This run uses the IHP SG13G2 PDK with a modified .lib file. The gates' delay, capacitance and power values were changed, so the results differ from those of the original IHP SG13G2. The other PDK files (.lef, .gds, wire RC) are unchanged.

[config.mk]
export PLATFORM = ihp-sg13g2
export DESIGN_NAME = centroid_update_flat
export DESIGN_NICKNAME = d
export VERILOG_FILES = /design/src/rtl/kmeans_pkg.sv /design/src/rtl/centroid_update_if.sv /design/src/rtl/seq_divider.sv /design/src/rtl/centroid_update.sv /design/src/flat_wrapper.sv
export SDC_FILE = /design/constraint.sdc
export NUM_CORES = 2
export LEC_CHECK = 0
export ABC_AREA = 1
export ABC_CLOCK_PERIOD_IN_PS = 2900
export BUFFER_PORTS_ARGS = -buffer_cell sg13g2_buf_2
export CORE_MARGIN = 22
export CORE_UTILIZATION = 50
export DETAILED_ROUTE_END_ITERATION = 12
export LIB_FILES = /design/modified/sg13g2_stdcell_typ_1p20V_25C.lib
export PLACE_DENSITY = 0.76
export SLEW_MARGIN = 20
export SYNTH_ARGS = -nofsm -noshare
export SYNTH_HDL_FRONTEND = slang
export SYNTH_HIERARCHICAL = 1
export SYNTH_SLANG_ARGS = --single-unit
[constraint.sdc]
create_clock -name clk -period 2.9 [get_ports clk]
set_input_delay 0.58 -clock clk [delete_from_list [all_inputs] [get_ports clk]]
set_output_delay 0.58 -clock clk [all_outputs]
set_load 0.01 [all_outputs]
[src/rtl/kmeans_pkg.sv]
`default_nettype none
// ============================================================================
// Module   : kmeans_pkg
// Brief    : Shared sizes, reset centroids and FSM encoding for the k-means
//            centroid update stage.
// Revision : 1.0 - initial release
// ============================================================================
package kmeans_pkg;

  localparam int K       = 5;
  localparam int COORD_W = 14;
  localparam int SUM_W   = 24;
  localparam int CNT_W   = 14;
  localparam int Q_W     = $clog2(2 * K);
  localparam int BIT_W   = $clog2(SUM_W);

  // Cluster 0 sits in the LSBs.
  localparam logic [K*COORD_W-1:0] RST_CEN_X = {COORD_W'(5000), COORD_W'(10000),
                                               COORD_W'(10000), COORD_W'(0), COORD_W'(0)};
  localparam logic [K*COORD_W-1:0] RST_CEN_Y = {COORD_W'(5000), COORD_W'(10000),
                                               COORD_W'(0), COORD_W'(10000), COORD_W'(0)};

  typedef enum logic [2:0] {
    S_IDLE  = 3'd0,
    S_SETUP = 3'd1,
    S_DIV   = 3'd2,
    S_WB    = 3'd3,
    S_CHECK = 3'd4,
    S_DONE  = 3'd5
  } state_t;

  function automatic logic [COORD_W:0] abs_diff(input logic [COORD_W-1:0] a,
                                                input logic [COORD_W-1:0] b);
    return (a >= b) ? {1'b0, a - b} : {1'b0, b - a};
  endfunction

endpackage
`default_nettype wire

[src/rtl/centroid_update_if.sv]
`default_nettype none
// ============================================================================
// Module   : centroid_update_if
// Brief    : Sums/counts in, centroids and status out, for centroid_update.
// Revision : 1.0 - initial release
// ============================================================================
interface centroid_update_if;
  import kmeans_pkg::*;

  logic                 start;
  logic [K*SUM_W-1:0]   sum_x;
  logic [K*SUM_W-1:0]   sum_y;
  logic [K*CNT_W-1:0]   count;
  logic                 init_load;
  logic [K*COORD_W-1:0] init_x;
  logic [K*COORD_W-1:0] init_y;
  logic [K*COORD_W-1:0] cen_x;
  logic [K*COORD_W-1:0] cen_y;
  logic                 busy;
  logic                 done;
  logic                 converged;
  logic [K-1:0]         empty_mask;
  logic [7:0]           iter_count;

  modport master (
    output start, sum_x, sum_y, count, init_load, init_x, init_y,
    input  cen_x, cen_y, busy, done, converged, empty_mask, iter_count
  );

  modport slave (
    input  start, sum_x, sum_y, count, init_load, init_x, init_y,
    output cen_x, cen_y, busy, done, converged, empty_mask, iter_count
  );

endinterface
`default_nettype wire

[src/rtl/seq_divider.sv]
`default_nettype none
// ============================================================================
// Module   : seq_divider
// Brief    : SUM_W-bit unsigned restoring divider, one quotient bit per clock.
// Revision : 1.0 - initial release
// ============================================================================
module seq_divider
  import kmeans_pkg::*;
(
  input  wire logic             clk,
  input  wire logic             rst_n,
  input  wire logic             load,
  input  wire logic [SUM_W-1:0] dividend,
  input  wire logic [SUM_W-1:0] divisor,
  output logic      [SUM_W-1:0] quotient,
  output logic                  div_by_zero
);

  localparam int             CW    = $clog2(SUM_W + 1);
  localparam logic [CW-1:0]  STEPS = CW'(SUM_W);

  logic [SUM_W-1:0] r_quo;
  logic [SUM_W-1:0] r_rem;
  logic [SUM_W-1:0] r_dvs;
  logic [CW-1:0]    r_cnt;
  logic [SUM_W:0]   w_shift;
  logic [SUM_W:0]   w_diff;

  // Dividend bits shift out of r_quo's MSB as quotient bits shift into its LSB.
  assign w_shift = {r_rem, r_quo[SUM_W-1]};
  assign w_diff  = w_shift - {1'b0, r_dvs};

  always_ff @(posedge clk) begin
    if (!rst_n) begin
      r_quo <= '0;
      r_rem <= '0;
      r_dvs <= '0;
      r_cnt <= '0;
    end else if (load) begin
      r_quo <= dividend;
      r_rem <= '0;
      r_dvs <= divisor;
      r_cnt <= STEPS;
    end else if (r_cnt != '0) begin
      r_cnt <= r_cnt - 1'b1;
      if (!w_diff[SUM_W]) begin
        r_rem <= w_diff[SUM_W-1:0];
        r_quo <= {r_quo[SUM_W-2:0], 1'b1};
      end else begin
        r_rem <= w_shift[SUM_W-1:0];
        r_quo <= {r_quo[SUM_W-2:0], 1'b0};
      end
    end
  end

  assign quotient    = r_quo;
  assign div_by_zero = (r_dvs == '0);

endmodule
`default_nettype wire

[src/rtl/centroid_update.sv]
`default_nettype none
// ============================================================================
// Module   : centroid_update
// Brief    : Recomputes K centroids as sum/count with one shared divider and
//            reports convergence and empty clusters.
// Revision : 1.0 - initial release
// ============================================================================
module centroid_update
  import kmeans_pkg::*;
#(
  parameter int THRESH = 0
)
(
  input  wire logic        clk,
  input  wire logic        rst_n,
  centroid_update_if.slave bus
);

  localparam logic [BIT_W-1:0]   BIT_LAST = BIT_W'(SUM_W - 1);
  localparam logic [Q_W-1:0]     Q_LAST   = Q_W'(2 * K - 1);
  localparam logic [COORD_W:0]   THRESH_V = (COORD_W + 1)'(THRESH);

  state_t             r_state;
  state_t             w_next;
  logic [SUM_W-1:0]   r_sum_x [K];
  logic [SUM_W-1:0]   r_sum_y [K];
  logic [CNT_W-1:0]   r_cnt   [K];
  logic [COORD_W-1:0] r_cen_x [K];
  logic [COORD_W-1:0] r_cen_y [K];
  logic [COORD_W-1:0] r_old_x [K];
  logic [COORD_W-1:0] r_old_y [K];
  logic [Q_W-1:0]     r_q;
  logic [BIT_W-1:0]   r_bit;
  logic [K-1:0]       r_empty_work;
  logic [K-1:0]       r_empty;
  logic               r_conv;
  logic [7:0]         r_iter;

  logic [Q_W-2:0]     w_k;
  logic               w_is_y;
  logic               w_load;
  logic [SUM_W-1:0]   w_dividend;
  logic [SUM_W-1:0]   w_divisor;
  logic [SUM_W-1:0]   w_quo;
  logic               w_dbz;
  logic [COORD_W-1:0] w_wr_val;
  logic [COORD_W:0]   w_shift [K];
  logic               w_conv;

  assign w_k        = r_q[Q_W-1:1];
  assign w_is_y     = r_q[0];
  assign w_dividend = w_is_y ? r_sum_y[w_k] : r_sum_x[w_k];
  assign w_divisor  = {{(SUM_W-CNT_W){1'b0}}, r_cnt[w_k]};
  assign w_wr_val   = (|w_quo[SUM_W-1:COORD_W]) ? '1 : w_quo[COORD_W-1:0];

  seq_divider u_div (
    .clk         (clk),
    .rst_n       (rst_n),
    .load        (w_load),
    .dividend    (w_dividend),
    .divisor     (w_divisor),
    .quotient    (w_quo),
    .div_by_zero (w_dbz)
  );

  always_ff @(posedge clk) begin
    if (!rst_n) r_state <= S_IDLE;
    else        r_state <= w_next;
  end

  always_comb begin
    w_next = r_state;
    w_load = 1'b0;
    case (r_state)
      S_IDLE:  if (!bus.init_load && bus.start) w_next = S_SETUP;
      S_SETUP: begin
        w_load = 1'b1;
        w_next = S_DIV;
      end
      S_DIV:   if (r_bit == BIT_LAST) w_next = S_WB;
      S_WB:    w_next = (r_q == Q_LAST) ? S_CHECK : S_SETUP;
      S_CHECK: w_next = S_DONE;
      S_DONE:  w_next = S_IDLE;
      default: w_next = S_IDLE;
    endcase
  end

  // Empty clusters keep their centroid, so they contribute zero shift here.
  always_comb begin
    w_conv = 1'b1;
    for (int i = 0; i < K; i++) begin
      w_shift[i] = abs_diff(r_cen_x[i], r_old_x[i]) + abs_diff(r_cen_y[i], r_old_y[i]);
      if (w_shift[i] > THRESH_V) w_conv = 1'b0;
    end
  end

  always_ff @(posedge clk) begin
    if (!rst_n) begin
      for (int i = 0; i < K; i++) begin
        r_cen_x[i] <= RST_CEN_X[i*COORD_W +: COORD_W];
        r_cen_y[i] <= RST_CEN_Y[i*COORD_W +: COORD_W];
        r_old_x[i] <= '0;
        r_old_y[i] <= '0;
        r_sum_x[i] <= '0;
        r_sum_y[i] <= '0;
        r_cnt[i]   <= '0;
      end
      r_q          <= '0;
      r_bit        <= '0;
      r_empty_work <= '0;
      r_empty      <= '0;
      r_conv       <= 1'b0;
      r_iter       <= '0;
    end else begin
      case (r_state)
        S_IDLE: begin
          if (bus.init_load) begin
            for (int i = 0; i < K; i++) begin
              r_cen_x[i] <= bus.init_x[i*COORD_W +: COORD_W];
              r_cen_y[i] <= bus.init_y[i*COORD_W +: COORD_W];
            end
            r_iter <= '0;
          end else if (bus.start) begin
            for (int i = 0; i < K; i++) begin
              r_sum_x[i] <= bus.sum_x[i*SUM_W +: SUM_W];
              r_sum_y[i] <= bus.sum_y[i*SUM_W +: SUM_W];
              r_cnt[i]   <= bus.count[i*CNT_W +: CNT_W];
              r_old_x[i] <= r_cen_x[i];
              r_old_y[i] <= r_cen_y[i];
            end
            r_q          <= '0;
            r_empty_work <= '0;
          end
        end
        S_SETUP: r_bit <= '0;
        S_DIV:   r_bit <= r_bit + 1'b1;
        S_WB: begin
          if (w_dbz)       r_empty_work[w_k] <= 1'b1;
          else if (w_is_y) r_cen_y[w_k]      <= w_wr_val;
          else             r_cen_x[w_k]      <= w_wr_val;
          r_q <= r_q + 1'b1;
        end
        S_CHECK: begin
          r_conv  <= w_conv;
          r_empty <= r_empty_work;
          if (r_iter != 8'hFF) r_iter <= r_iter + 1'b1;
        end
        default: ;
      endcase
    end
  end

  for (genvar i = 0; i < K; i++) begin : g_pack
    assign bus.cen_x[i*COORD_W +: COORD_W] = r_cen_x[i];
    assign bus.cen_y[i*COORD_W +: COORD_W] = r_cen_y[i];
  end

  assign bus.busy       = (r_state != S_IDLE);
  assign bus.done       = (r_state == S_DONE);
  assign bus.converged  = r_conv;
  assign bus.empty_mask = r_empty;
  assign bus.iter_count = r_iter;

endmodule
`default_nettype wire
[src/flat_wrapper.sv]
// flat-port wrapper written by rule: the top's interface ports become plain ports
module centroid_update_flat import kmeans_pkg::*;
#(
  parameter int THRESH = 0
)
  (clk, rst_n, bus_start, bus_sum_x, bus_sum_y, bus_count, bus_init_load, bus_init_x, bus_init_y, bus_cen_x, bus_cen_y, bus_busy, bus_done, bus_converged, bus_empty_mask, bus_iter_count);
  centroid_update_if bus_i ();
  input  wire logic clk;
  input  wire logic rst_n;
  input wire logic [$bits(bus_i.start)-1:0] bus_start;
  input wire logic [$bits(bus_i.sum_x)-1:0] bus_sum_x;
  input wire logic [$bits(bus_i.sum_y)-1:0] bus_sum_y;
  input wire logic [$bits(bus_i.count)-1:0] bus_count;
  input wire logic [$bits(bus_i.init_load)-1:0] bus_init_load;
  input wire logic [$bits(bus_i.init_x)-1:0] bus_init_x;
  input wire logic [$bits(bus_i.init_y)-1:0] bus_init_y;
  output wire logic [$bits(bus_i.cen_x)-1:0] bus_cen_x;
  output wire logic [$bits(bus_i.cen_y)-1:0] bus_cen_y;
  output wire logic [$bits(bus_i.busy)-1:0] bus_busy;
  output wire logic [$bits(bus_i.done)-1:0] bus_done;
  output wire logic [$bits(bus_i.converged)-1:0] bus_converged;
  output wire logic [$bits(bus_i.empty_mask)-1:0] bus_empty_mask;
  output wire logic [$bits(bus_i.iter_count)-1:0] bus_iter_count;
  assign bus_i.start = bus_start;
  assign bus_i.sum_x = bus_sum_x;
  assign bus_i.sum_y = bus_sum_y;
  assign bus_i.count = bus_count;
  assign bus_i.init_load = bus_init_load;
  assign bus_i.init_x = bus_init_x;
  assign bus_i.init_y = bus_init_y;
  assign bus_cen_x = bus_i.cen_x;
  assign bus_cen_y = bus_i.cen_y;
  assign bus_busy = bus_i.busy;
  assign bus_done = bus_i.done;
  assign bus_converged = bus_i.converged;
  assign bus_empty_mask = bus_i.empty_mask;
  assign bus_iter_count = bus_i.iter_count;
  centroid_update #(.THRESH(THRESH)) u_core (.clk(clk), .rst_n(rst_n), .bus(bus_i));
endmodule
[ihp-sg13g2_excerpts/config.mk]
# Some lines of ihp-sg13g2/config.mk
# The design's config.mk overrides what is set with ?=.
export DONT_USE_CELLS += \
sg13g2_lgcp_1 \
sg13g2_sighold \
sg13g2_slgcp_1 \
sg13g2_dfrbp_2
export IO_PLACER_V ?= Metal2
export IO_PLACER_H ?= Metal3
export CORE_MARGIN ?= 17.5
export PLACE_DENSITY ?= 0.65
export MIN_ROUTING_LAYER    ?= Metal2
export MAX_ROUTING_LAYER    ?= Metal5
[ihp-sg13g2_excerpts/tech.lef]
# Some lines of ihp-sg13g2/lef/sg13g2_tech.lef
LAYER Metal1
  TYPE ROUTING ;
  DIRECTION HORIZONTAL ;
  PITCH 0.42 ;
  WIDTH 0.16 ;
END Metal1
LAYER Metal2
  TYPE ROUTING ;
  DIRECTION VERTICAL ;
  PITCH 0.48 ;
  WIDTH 0.20 ;
END Metal2
LAYER Metal3
  TYPE ROUTING ;
  DIRECTION HORIZONTAL ;
  PITCH 0.42 ;
  WIDTH 0.20 ;
END Metal3
LAYER Metal4
  TYPE ROUTING ;
  DIRECTION VERTICAL ;
  PITCH 0.48 ;
  WIDTH 0.20 ;
END Metal4
LAYER Metal5
  TYPE ROUTING ;
  DIRECTION HORIZONTAL ;
  PITCH 0.42 ;
  WIDTH 0.20 ;
END Metal5
# Some lines of ihp-sg13g2/lef/sg13g2_stdcell.lef
SITE CoreSite
  CLASS CORE ;
  SIZE 0.48 BY 3.78 ;
END CoreSite
[ihp-sg13g2_excerpts/setRC.tcl]
# Some lines of ihp-sg13g2/setRC.tcl
# Resistance in kohm and capacitance in pF, per um of wire. Final timing uses extracted values instead.
set_layer_rc -layer Metal2 -resistance 2.53519E-03 -capacitance 1.69121E-04
set_layer_rc -layer Metal3 -resistance 1.54329E-03 -capacitance 1.82832E-04
set_layer_rc -layer Metal4 -resistance 6.31424E-04 -capacitance 1.66454E-04
set_layer_rc -layer Metal5 -resistance 6.84051E-04 -capacitance 8.57431E-05
set_wire_rc -signal -resistance 2.07259E-03 -capacitance 1.73072E-04
set_wire_rc -clock -resistance 2.48603E-03 -capacitance 1.44812E-04
[ihp-sg13g2_excerpts/modified/cells.lib]
/* Modified .lib (not the original IHP SG13G2 values) */
/* An excerpt, not the whole library; the values are the modified ones that the flow read. It holds,
   for a selection of cell families, the type with the most instances after synthesis. Some cells of
   the worst setup path after layout are included. Delay tables are given for some arcs of that
   path, cut to the rows and columns near its slews and loads. Further tables are examples, with
   their first few index points only. Everything else is left out. */
/* /design/modified/sg13g2_stdcell_typ_1p20V_25C.lib (modified) */
library (sg13g2_stdcell_typ_1p20V_25C) {
  delay_model : table_lookup;
  capacitive_load_unit (1,pf);
  leakage_power_unit : "1pW";
  time_unit : "1ns";
  voltage_unit : "1V";
  nom_voltage : 1.2;
  power_lut_template (POWER_7x7ds1) {
    variable_1 : input_transition_time;
    variable_2 : total_output_net_capacitance;
  }
  lu_table_template (TIMING_DELAY_7x7ds1) {
    variable_1 : input_net_transition;
    variable_2 : total_output_net_capacitance;
  }
  power_lut_template (passive_POWER_7x1ds1) {
    variable_1 : input_transition_time;
  }
  cell (sg13g2_a21oi_1) {
    area : 9.072;
    cell_leakage_power : 68.6862;
    pin (Y) {
      direction : "output";
      function : "!((A1*A2)+B1)";
    }
    pin (A1) {
      direction : "input";
      capacitance : 0.00271253;
    }
    pin (A2) {
      direction : "input";
      capacitance : 0.00274454;
    }
    pin (B1) {
      direction : "input";
      capacitance : 0.00259046;
    }
  }
  cell (sg13g2_a21oi_2) {
    area : 14.5152;
    pin (Y) {
      direction : "output";
      function : "!((A1*A2)+B1)";
      timing () {
        related_pin : "A1";
        timing_sense : negative_unate;
        timing_type : combinational;
        cell_rise (TIMING_DELAY_7x7ds1) {
          index_1 ("0.0186, 0.0966");
          index_2 ("0.001, 0.0468, 0.078");
          values ( \
            "0.0341514, 0.142816, 0.215202", \
            "0.0538383, 0.168714, 0.241468" \
          );
        }
      }
    }
    pin (A1) {
      direction : "input";
      capacitance : 0.00523174;
    }
    pin (A2) {
      direction : "input";
      capacitance : 0.00547225;
    }
    pin (B1) {
      direction : "input";
      capacitance : 0.0050761;
    }
  }
  cell (sg13g2_and2_1) {
    area : 9.072;
    cell_leakage_power : 127.977;
    pin (X) {
      direction : "output";
      function : "(A*B)";
      timing () {
        related_pin : "A";
        timing_sense : positive_unate;
        timing_type : combinational;
        cell_rise (TIMING_DELAY_7x7ds1) {
          index_1 ("0.0186, 0.0966, 0.174");
          index_2 ("0.001, 0.0234, 0.039");
          values ( \
            "0.0603307, 0.122925, 0.162694", \
            "0.0896234, 0.153103, 0.192804", \
            "0.108846, 0.173077, 0.212984" \
          );
        }
      }
    }
    pin (A) {
      direction : "input";
      capacitance : 0.00200862;
    }
    pin (B) {
      direction : "input";
      capacitance : 0.00200353;
    }
  }
  cell (sg13g2_buf_1) {
    area : 7.2576;
    cell_leakage_power : 57.3648;
    pin (X) {
      direction : "output";
      function : "A";
      timing () {
        related_pin : "A";
        timing_sense : positive_unate;
        timing_type : combinational;
        cell_rise (TIMING_DELAY_7x7ds1) {
          index_1 ("0.0186, 0.0966, 0.174");
          index_2 ("0.001, 0.0234");
          values ( \
            "0.056659, 0.131459", \
            "0.0945907, 0.17012", \
            "0.118318, 0.194688" \
          );
        }
      }
    }
    pin (A) {
      direction : "input";
      capacitance : 0.00158437;
    }
  }
  cell (sg13g2_dfrbpq_1) {
    area : 48.9888;
    cell_leakage_power : 296.099;
    pin (Q) {
      direction : "output";
      function : "IQ";
      timing () {
        related_pin : "CLK";
        timing_sense : non_unate;
        timing_type : rising_edge;
        cell_rise (TIMING_DELAY_7x7ds1) {
          index_1 ("0.0186, 0.0966");
          index_2 ("0.0234, 0.039");
          values ( \
            "0.177245, 0.211898", \
            "0.207762, 0.242507" \
          );
        }
      }
    }
    pin (CLK) {
      direction : "input";
      capacitance : 0.00221574;
      internal_power () {
        rise_power (passive_POWER_7x1ds1) {
          index_1 ("0.0186, 0.0966");
          values ( \
            "0.0190005, 0.0183361" \
          );
        }
      }
    }
    pin (D) {
      direction : "input";
      capacitance : 0.0011357;
    }
    pin (RESET_B) {
      direction : "input";
      capacitance : 0.00406933;
    }
    ff (IQ,IQN) {
      clear : "RESET_B'";
      clocked_on : "CLK";
      next_state : "D";
    }
  }
  cell (sg13g2_inv_1) {
    area : 5.4432;
    cell_leakage_power : 44.7323;
    pin (Y) {
      direction : "output";
      function : "!(A)";
    }
    pin (A) {
      direction : "input";
      capacitance : 0.00246601;
    }
  }
  cell (sg13g2_inv_2) {
    area : 7.2576;
    pin (Y) {
      direction : "output";
      function : "!(A)";
      timing () {
        related_pin : "A";
        timing_sense : negative_unate;
        timing_type : combinational;
        cell_rise (TIMING_DELAY_7x7ds1) {
          index_1 ("0.0186, 0.0966");
          index_2 ("0.001, 0.0468, 0.078");
          values ( \
            "0.0234252, 0.110436, 0.167089", \
            "0.0440992, 0.165998, 0.224923" \
          );
        }
      }
    }
    pin (A) {
      direction : "input";
      capacitance : 0.0048804;
    }
  }
  cell (sg13g2_mux2_1) {
    area : 18.144;
    cell_leakage_power : 142.877;
    pin (X) {
      direction : "output";
      function : "(!S*A0)+(S*A1)";
      timing () {
        related_pin : "A0";
        timing_sense : positive_unate;
        timing_type : combinational;
        cell_rise (TIMING_DELAY_7x7ds1) {
          index_1 ("0.0186, 0.0966");
          index_2 ("0.001, 0.0234");
          values ( \
            "0.055989, 0.106037", \
            "0.081157, 0.13144" \
          );
        }
      }
    }
    pin (A0) {
      direction : "input";
      capacitance : 0.00233566;
    }
    pin (A1) {
      direction : "input";
      capacitance : 0.00242307;
    }
    pin (S) {
      direction : "input";
      capacitance : 0.00424226;
    }
  }
  cell (sg13g2_nand2_1) {
    area : 7.2576;
    cell_leakage_power : 42.2477;
    pin (Y) {
      direction : "output";
      function : "!(A*B)";
      internal_power () {
        related_pin : "B";
        rise_power (POWER_7x7ds1) {
          index_1 ("0.0186, 0.0966, 0.174");
          index_2 ("0.001, 0.0234");
          values ( \
            "0.00247441, 0.00266157", \
            "0.0022809, 0.00248889", \
            "0.00242848, 0.00241066" \
          );
        }
      }
    }
    pin (A) {
      direction : "input";
      capacitance : 0.00227988;
    }
    pin (B) {
      direction : "input";
      capacitance : 0.00235271;
    }
  }
  cell (sg13g2_nand2_2) {
    area : 10.8864;
    pin (Y) {
      direction : "output";
      function : "!(A*B)";
      timing () {
        related_pin : "B";
        timing_sense : negative_unate;
        timing_type : combinational;
        cell_fall (TIMING_DELAY_7x7ds1) {
          index_1 ("0.0186, 0.0966, 0.174");
          index_2 ("0.001, 0.0468");
          values ( \
            "0.0251548, 0.0998887", \
            "0.0430166, 0.127615", \
            "0.0530447, 0.151277" \
          );
        }
      }
    }
    pin (A) {
      direction : "input";
      capacitance : 0.00441738;
    }
    pin (B) {
      direction : "input";
      capacitance : 0.00451337;
    }
  }
  cell (sg13g2_nand3_1) {
    area : 9.072;
    pin (Y) {
      direction : "output";
      function : "!(A*B*C)";
      timing () {
        related_pin : "A";
        timing_sense : negative_unate;
        timing_type : combinational;
        cell_fall (TIMING_DELAY_7x7ds1) {
          index_1 ("0.0186, 0.0966");
          index_2 ("0.001, 0.0234");
          values ( \
            "0.0329472, 0.135182", \
            "0.0520654, 0.162811" \
          );
        }
      }
    }
    pin (A) {
      direction : "input";
      capacitance : 0.00227502;
    }
    pin (B) {
      direction : "input";
      capacitance : 0.0023775;
    }
    pin (C) {
      direction : "input";
      capacitance : 0.00235354;
    }
  }
  cell (sg13g2_nor2_1) {
    area : 7.2576;
    cell_leakage_power : 58.8757;
    pin (Y) {
      direction : "output";
      function : "!(A+B)";
    }
    pin (A) {
      direction : "input";
      capacitance : 0.00304068;
    }
    pin (B) {
      direction : "input";
      capacitance : 0.00291906;
    }
  }
  cell (sg13g2_nor2b_2) {
    area : 12.7008;
    pin (Y) {
      direction : "output";
      function : "!(A+!B_N)";
      timing () {
        related_pin : "B_N";
        timing_sense : positive_unate;
        timing_type : combinational;
        cell_rise (TIMING_DELAY_7x7ds1) {
          index_1 ("0.0186, 0.0966, 0.174");
          index_2 ("0.001, 0.0468");
          values ( \
            "0.103696, 0.282456", \
            "0.153891, 0.332808", \
            "0.187216, 0.367179" \
          );
        }
      }
    }
    pin (A) {
      direction : "input";
      capacitance : 0.00567165;
    }
    pin (B_N) {
      direction : "input";
      capacitance : 0.00268047;
    }
  }
  cell (sg13g2_o21ai_1) {
    area : 9.072;
    cell_leakage_power : 72.1848;
    pin (Y) {
      direction : "output";
      function : "!((A1+A2)*B1)";
      timing () {
        related_pin : "A1";
        timing_sense : negative_unate;
        timing_type : combinational;
        cell_rise (TIMING_DELAY_7x7ds1) {
          index_1 ("0.0186, 0.0966");
          index_2 ("0.001, 0.0234");
          values ( \
            "0.0501311, 0.16772", \
            "0.0715112, 0.192024" \
          );
        }
      }
      internal_power () {
        related_pin : "B1";
        rise_power (POWER_7x7ds1) {
          index_1 ("0.0186, 0.0966");
          index_2 ("0.001, 0.0234, 0.039");
          values ( \
            "0.00267552, 0.00348686, 0.00347482", \
            "0.00243322, 0.00311398, 0.00317555" \
          );
        }
      }
    }
    pin (A1) {
      direction : "input";
      capacitance : 0.00256238;
    }
    pin (A2) {
      direction : "input";
      capacitance : 0.00253886;
    }
    pin (B1) {
      direction : "input";
      capacitance : 0.00243932;
    }
  }
  cell (sg13g2_or2_1) {
    area : 9.072;
    cell_leakage_power : 85.0223;
    pin (X) {
      direction : "output";
      function : "(A+B)";
      timing () {
        related_pin : "A";
        timing_sense : positive_unate;
        timing_type : combinational;
        cell_rise (TIMING_DELAY_7x7ds1) {
          index_1 ("0.0186, 0.0966");
          index_2 ("0.001, 0.0234, 0.039");
          values ( \
            "0.065949, 0.143139, 0.193956", \
            "0.109431, 0.187233, 0.238111" \
          );
        }
      }
    }
    pin (A) {
      direction : "input";
      capacitance : 0.00187625;
    }
    pin (B) {
      direction : "input";
      capacitance : 0.00174581;
    }
  }
  cell (sg13g2_tiehi) {
    area : 7.2576;
    cell_leakage_power : 42.9689;
    pin (L_HI) {
      direction : "output";
      function : "1";
    }
  }
  cell (sg13g2_xnor2_1) {
    area : 14.5152;
    cell_leakage_power : 134.389;
    pin (Y) {
      direction : "output";
      function : "!(A^B)";
      timing () {
        related_pin : "A";
        timing_sense : non_unate;
        timing_type : combinational;
        cell_rise (TIMING_DELAY_7x7ds1) {
          index_1 ("0.0186, 0.0966, 0.174");
          index_2 ("0.001, 0.0234");
          values ( \
            "0.0571159, 0.195736", \
            "0.0860347, 0.229512", \
            "0.104, 0.258685" \
          );
        }
      }
    }
    pin (A) {
      direction : "input";
      capacitance : 0.00517205;
    }
    pin (B) {
      direction : "input";
      capacitance : 0.00468125;
    }
  }
}
Results with the modified .lib:
==> Cells and area after synthesis, for the excerpt's cell types <==
{ "synth_cell_usage": {"columns": ["cell", "count", "area_um2"], "rows": [
  ["nand2_1", 1977, 14348.3],
  ["inv_1", 1083, 5895.0],
  ["o21ai_1", 935, 8482.3],
  ["dfrbpq_1", 701, 34341.1],
  ["a21oi_1", 443, 4018.9],
  ["nand3_1", 427, 3873.7],
  ["buf_1", 310, 2249.9],
  ["nand2_2", 274, 2982.9],
  ["nor2_1", 145, 1052.4],
  ["inv_2", 90, 653.2],
  ["xnor2_1", 88, 1277.3],
  ["and2_1", 46, 417.3],
  ["a21oi_2", 29, 420.9],
  ["or2_1", 14, 127.0],
  ["mux2_1", 9, 163.3],
  ["nor2b_2", 3, 38.1],
  ["tiehi", 2, 14.5],
  ["types not in the excerpt (21)", 763, 10068.0],
  ["all cells", 7339, 90424.1]
]} }

==> Worst setup path after layout, arc by arc <==
Loads are pin plus wire capacitance. Wire resistance can move a delay away from a plain table lookup.
{ "layout_launch": {"path_type": "register to register", "launch_clk_at_ns": 0.3723} }
{ "layout_arcs": {"columns": ["cell", "pins", "edge_in_out", "input_wire_delay_ns", "input_slew_ns", "fanout", "load_cap_pF", "cell_delay_ns", "t_out_ns"], "rows": [
  ["dfrbpq_1", "CLK to Q", "rise to rise", 0.0000, 0.0326, 5, 0.0246, 0.1852, 0.5575],
  ["inv_2", "A to Y", "rise to fall", 0.0002, 0.0846, 1, 0.0055, 0.0515, 0.6092],
  ["nand2_2", "A to Y", "fall to rise", 0.0000, 0.0334, 4, 0.0180, 0.0376, 0.6469],
  ["nand2_2", "B to Y", "rise to fall", 0.0002, 0.0376, 3, 0.0213, 0.0636, 0.7107],
  ["nor2_2", "A to Y", "fall to rise", 0.0002, 0.0567, 2, 0.0105, 0.1066, 0.8175],
  ["nor2b_2", "B_N to Y", "rise to rise", 0.0002, 0.0896, 2, 0.0063, 0.1701, 0.9878],
  ["nand2_1", "B to Y", "rise to fall", 0.0000, 0.0641, 1, 0.0047, 0.0496, 1.0374],
  ["nand2_2", "A to Y", "fall to rise", 0.0000, 0.0316, 2, 0.0110, 0.0292, 1.0666],
  ["nand2_2", "A to Y", "rise to fall", 0.0001, 0.0308, 2, 0.0060, 0.0318, 1.0985],
  ["nand2_1", "A to Y", "fall to rise", 0.0000, 0.0314, 1, 0.0054, 0.0296, 1.1282],
  ["nand2_2", "A to Y", "rise to fall", 0.0000, 0.0264, 5, 0.0201, 0.0544, 1.1826],
  ["nand2_2", "A to Y", "fall to rise", 0.0003, 0.0532, 8, 0.0287, 0.0562, 1.2391],
  ["(+10 left out)", null, null, null, null, null, null, null, null],
  ["nand3_1", "A to Y", "rise to fall", 0.0000, 0.0523, 1, 0.0078, 0.0733, 2.1759],
  ["nor2_2", "B to Y", "fall to rise", 0.0001, 0.0669, 1, 0.0026, 0.0650, 2.2410],
  ["nand4_1", "A to Y", "rise to fall", 0.0000, 0.0517, 1, 0.0038, 0.0683, 2.3092],
  ["a21oi_1", "B1 to Y", "fall to rise", 0.0000, 0.0627, 1, 0.0039, 0.0622, 2.3714],
  ["nand4_1", "A to Y", "rise to fall", 0.0000, 0.0520, 1, 0.0054, 0.0784, 2.4499],
  ["inv_2", "A to Y", "fall to rise", 0.0000, 0.0818, 1, 0.0038, 0.0474, 2.4973],
  ["nand4_1", "A to Y", "rise to fall", 0.0000, 0.0358, 1, 0.0047, 0.0694, 2.5667],
  ["inv_1", "A to Y", "fall to rise", 0.0001, 0.0693, 1, 0.0041, 0.0578, 2.6246],
  ["nand4_1", "A to Y", "rise to fall", 0.0000, 0.0447, 1, 0.0083, 0.0936, 2.7183],
  ["nor2b_2", "A to Y", "fall to rise", 0.0001, 0.0936, 1, 0.0035, 0.0774, 2.7958],
  ["nand4_1", "A to Y", "rise to fall", 0.0000, 0.0616, 1, 0.0080, 0.0964, 2.8922],
  ["a21oi_2", "A1 to Y", "fall to rise", 0.0001, 0.0926, 1, 0.0026, 0.0568, 2.9492]
]} }
{ "layout_path_end": {"arrival_ns": 2.9492, "required_time_ns": 3.1730, "setup_slack_ns": 0.2238} }

Results with the modified .lib:
==> results.yml <==
clocking:
  cts.path.max_buffers: 3
  clk-insertion-delay-late_ns: 0.39
  clk_pin_slew_ns: 0.03
  clkSinkCount: 701
  tritoncts: "done"
  number_of_hold_buffers_added_after_cts: 0
  root_buffer: "buf_16"
  htree_num_levels: 4
  tritoncts.num_buffers: 105
route:
  drt-total-wl_um: 234000
  detail_route.iter0.violations: 3251
  route.vias.total: 49300
  wl_per_cell_um: 27.0
  post-route-drc-count: 0
  drt_first_pass_iters: 5
  ant_nets: 0
  via_per_inst: 5.69
global_route:
  antenna_found_initial: 3
  globalRoutemetal2Util: 0.320
  grt_pass1_vias: 48000
  global_route.usage.metal3: 0.214
  grt_max_degree: 17
  gr-max-usage-layer: "Metal2"
  global_route.usage.total: 0.133
  metal4_usage: 0.0103
  grt_pass1_wl_um: 344000
  globalRouteOverflowTotal: 0
placed_design:
  port_buffers: 609
  place_congestion: 0.601
  dp_hpwl_um: 195000
yosys:
  syn_avg_cell_area_um2: 12.3
  postSynthRegisterBits: 701
  commonest_cells_post_synth: "nand2_1, inv_1, o21ai_1, dfrbpq_1, a21oi_1"
  synth_largest_area_cell: "dfrbpq_1"
  combined_area_of_all_synthesized_cells_mm2: 0.0904
  yosysWarnings: 16
  yosysUniqueCellTypes: 38
  yosys_most_used_dff: "dfrbpq_1"
  synthTopCellsByArea: "dfrbpq_1, nand2_1, o21ai_1, inv_1, a21oi_1"
  synth_cells: 7339
  synth_sequential_area_ratio: 0.380
  post-synth-top-count-cell: "nand2_1"
  synth_top_cell_area_share: 0.380
status:
  run_status: "complete, but fails checks"
  violations: "fanout limit"
die:
  number_of_standard_cell_rows_in_the_floorplan: 112
  count_of_boundary_i_o_pins: 610
  chipHeight_um: 469
  dieWidth_um: 469
  initial_utilization: 0.503
  core_mm2: 0.180
  die_area_mm2: 0.220
  nWellTaps: 0
cells_and_area:
  final_core_density: 0.573
  final_layout_size_suffix_gt1_frac: 0.143
  n_fill_cell: 10200
  synthToLayoutAreaGrowth_pct: 13.9
  layout_nets: 9108
  seq_area_mm2: 0.0343
  area_of_combinational_cells_with_multiple_inputs_mm2: 0.0427
sta:
  setup-violations-final: 0
  finalCritPeriodShare: 0.923
  drv_fanout: 1
  post-route-min-period_ns: 2.68
  slew-limit-headroom: 0.711
  hold_viol: 0
  timing.final.max_slew_violations: 0
  worstMarginPinSlew_ns: 0.724
  rsz_0062_raised_after_global_routing: "true"
  finClkSkew_ns: 0.0336
  hold_slack_ns: 0.235
  fmaxAchievable_mhz: 374
critical_path:
  worstRegToRegCells: 33
  critical_path.slowest_cell: "buf_1"
  crit_path_start_kind: "flip-flop"
  r2r_setup_slack_ns: 0.22
  worst_ep_arrival_time_ns: 2.95
  timing.rr.start: "u_core/r_cen_y[1][9]"
  worstSetupPathType: "reg -> reg"
  timing.critical_path.mode_cell: "nand2_2"
  timing.critical_path.slowest_cell_delay_ns: 0.20
  reg2reg_to: "u_core/bus.converged"
  critical_path.endpoint_type: "flip-flop"
  worst-endpoint-required_ns: 3.17
  crit_path_max_fanout: 8
job:
  drv_cap: 0
worst_hold_path:
  hp-class: "reg -> reg"
  min_from: "u_core/r_cen_y[3][13]"
  hold-path-cell-count: 2
  whs_endpoint: "u_core/r_old_y[0][55]"
pwr:
  power.density_mw_per_mm2: 472
  power.leakage_nw: 3700
  vdd_drop_max_mv: 21.7
[worst max-delay path by stage]
stage	from	end	slack (ns)	cells past startpoint
2_1_floorplan	u_core/r_cen_x[2][6]	u_core/bus.converged	0.61	38
3_3_place_gp	rst_n	u_core/r_old_x[0][20]	-0.27	9
3_5_place_dp	rst_n	u_core/r_old_x[0][21]	-0.31	9
4_1_cts	u_core/r_state[0]	u_core/r_old_x[0][21]	0.02	10
5_1_grt	u_core/r_cen_y[4][1]	u_core/bus.converged	-0.09	29
6_report	u_core/r_cen_y[1][9]	u_core/bus.converged	0.22	33
[layout by cell type (no fill, tap or decap), types with 90 or more instances in the layout]
| cell type | synthesis | final |
|---|---|---|
| nand2_1 | 1977 | 1977 |
| inv_1 | 1083 | 1086 |
| nand2b_1 | 184 | 184 |
| nand3_1 | 427 | 427 |
| buf_2 | 65 | 632 |
| buf_16 | 10 | 113 |
| tiehi | 2 | 701 |
| nor2_1 | 145 | 144 |
| buf_1 | 310 | 406 |
| inv_2 | 90 | 90 |
| a21oi_1 | 443 | 441 |
| dfrbpq_1 | 701 | 701 |
| nand2_2 | 274 | 274 |
| o21ai_1 | 935 | 935 |
[flip-flops by register name, indices dropped and copies added (netlist names), named ones only]
register,count
u_core/bus.iter_count,8
u_core/bus.empty_mask,5
u_core/r_q,4
u_core/r_sum_y,120
u_core/r_bit,5
u_core/u_div/r_dvs,24
u_core/r_old_x,70
u_core/r_empty_work,5
u_core/u_div/r_rem,24
u_core/u_div/quotient,24
u_core/u_div/r_cnt,5
u_core/r_sum_x,120
u_core/r_state,3
u_core/bus.converged,1
u_core/r_cen_x,70
u_core/r_old_y,70
u_core/r_cnt,70
u_core/r_cen_y,70
[logic make-up after synthesis]
logic type / synth area share
other: 0.000241
muxes: 0.00181
and+or+nand+nor: 0.292
DFF: 0.380
buffers and inverters: 0.147
xor gates and xnor gates: 0.0202
AOI/OAI and AO/OA: 0.158
[worst max-delay path: cells and delay by family, from the launching register on]
family	cells	cell delay [ns]
AO/OA/AOI/OAI	3	0.22
flip-flops	1	0.19
buffers and inverters	5	0.52
AND/OR/NAND/NOR	25	1.66
[where the power goes]
part	internal [mW]	switching, mW
clock network	7.39	2.54
registers	24.7	0.437
logic	5.55	7.96
[layout make-up]
type | count | share of cell area
diodes | 1 | 0.0000529
clock buffers | 113 | 0.0498
clock inverters | 3 | 0.000159
inverters | 1201 | 0.0667
multi-input cells | 4894 | 0.415
flip-flops and latches | 701 | 0.334
tie cells | 711 | 0.0501
repair buffers | 1040 | 0.0846
[timing repair]
item                       in CTS  in global routing
setup buffers                   0                  2
setup endpoints to repair       0                133
gates resized for setup         0                  7
[layer usage]
| metal | part of all wire | wire length [um] | up-vias |
|---|---|---|---|
| Metal4 | 0.069 | 16100 | 24 |
| Metal1 | - | - | 25300 |
| Metal3 | 0.44 | 104000 | 1852 |
| Metal5 | 0.0011 | 263 | - |
| Metal2 | 0.49 | 114000 | 22200 |
[metrics by stage]
stage | power, mW | setup TNS (ns) | cell area, um2 | worst slack [ns] | instances
5_1_grt | 50.5 | -0.0910 | 103000 | -0.0910 | 8663
3_3_place_gp | 38.4 | -56.82 | 97800 | -0.274 | 8545
2_1_floorplan | 35.7 | 0 | 95600 | 0.607 | 8047
3_5_place_dp | 38.7 | -70.48 | 97800 | -0.310 | 8545
4_1_cts | 48.5 | 0 | 103000 | 0.0193 | 8661
6_report | 48.6 | 0 | 103000 | 0.224 | 8664
Power figures use the tool's default switching activity.
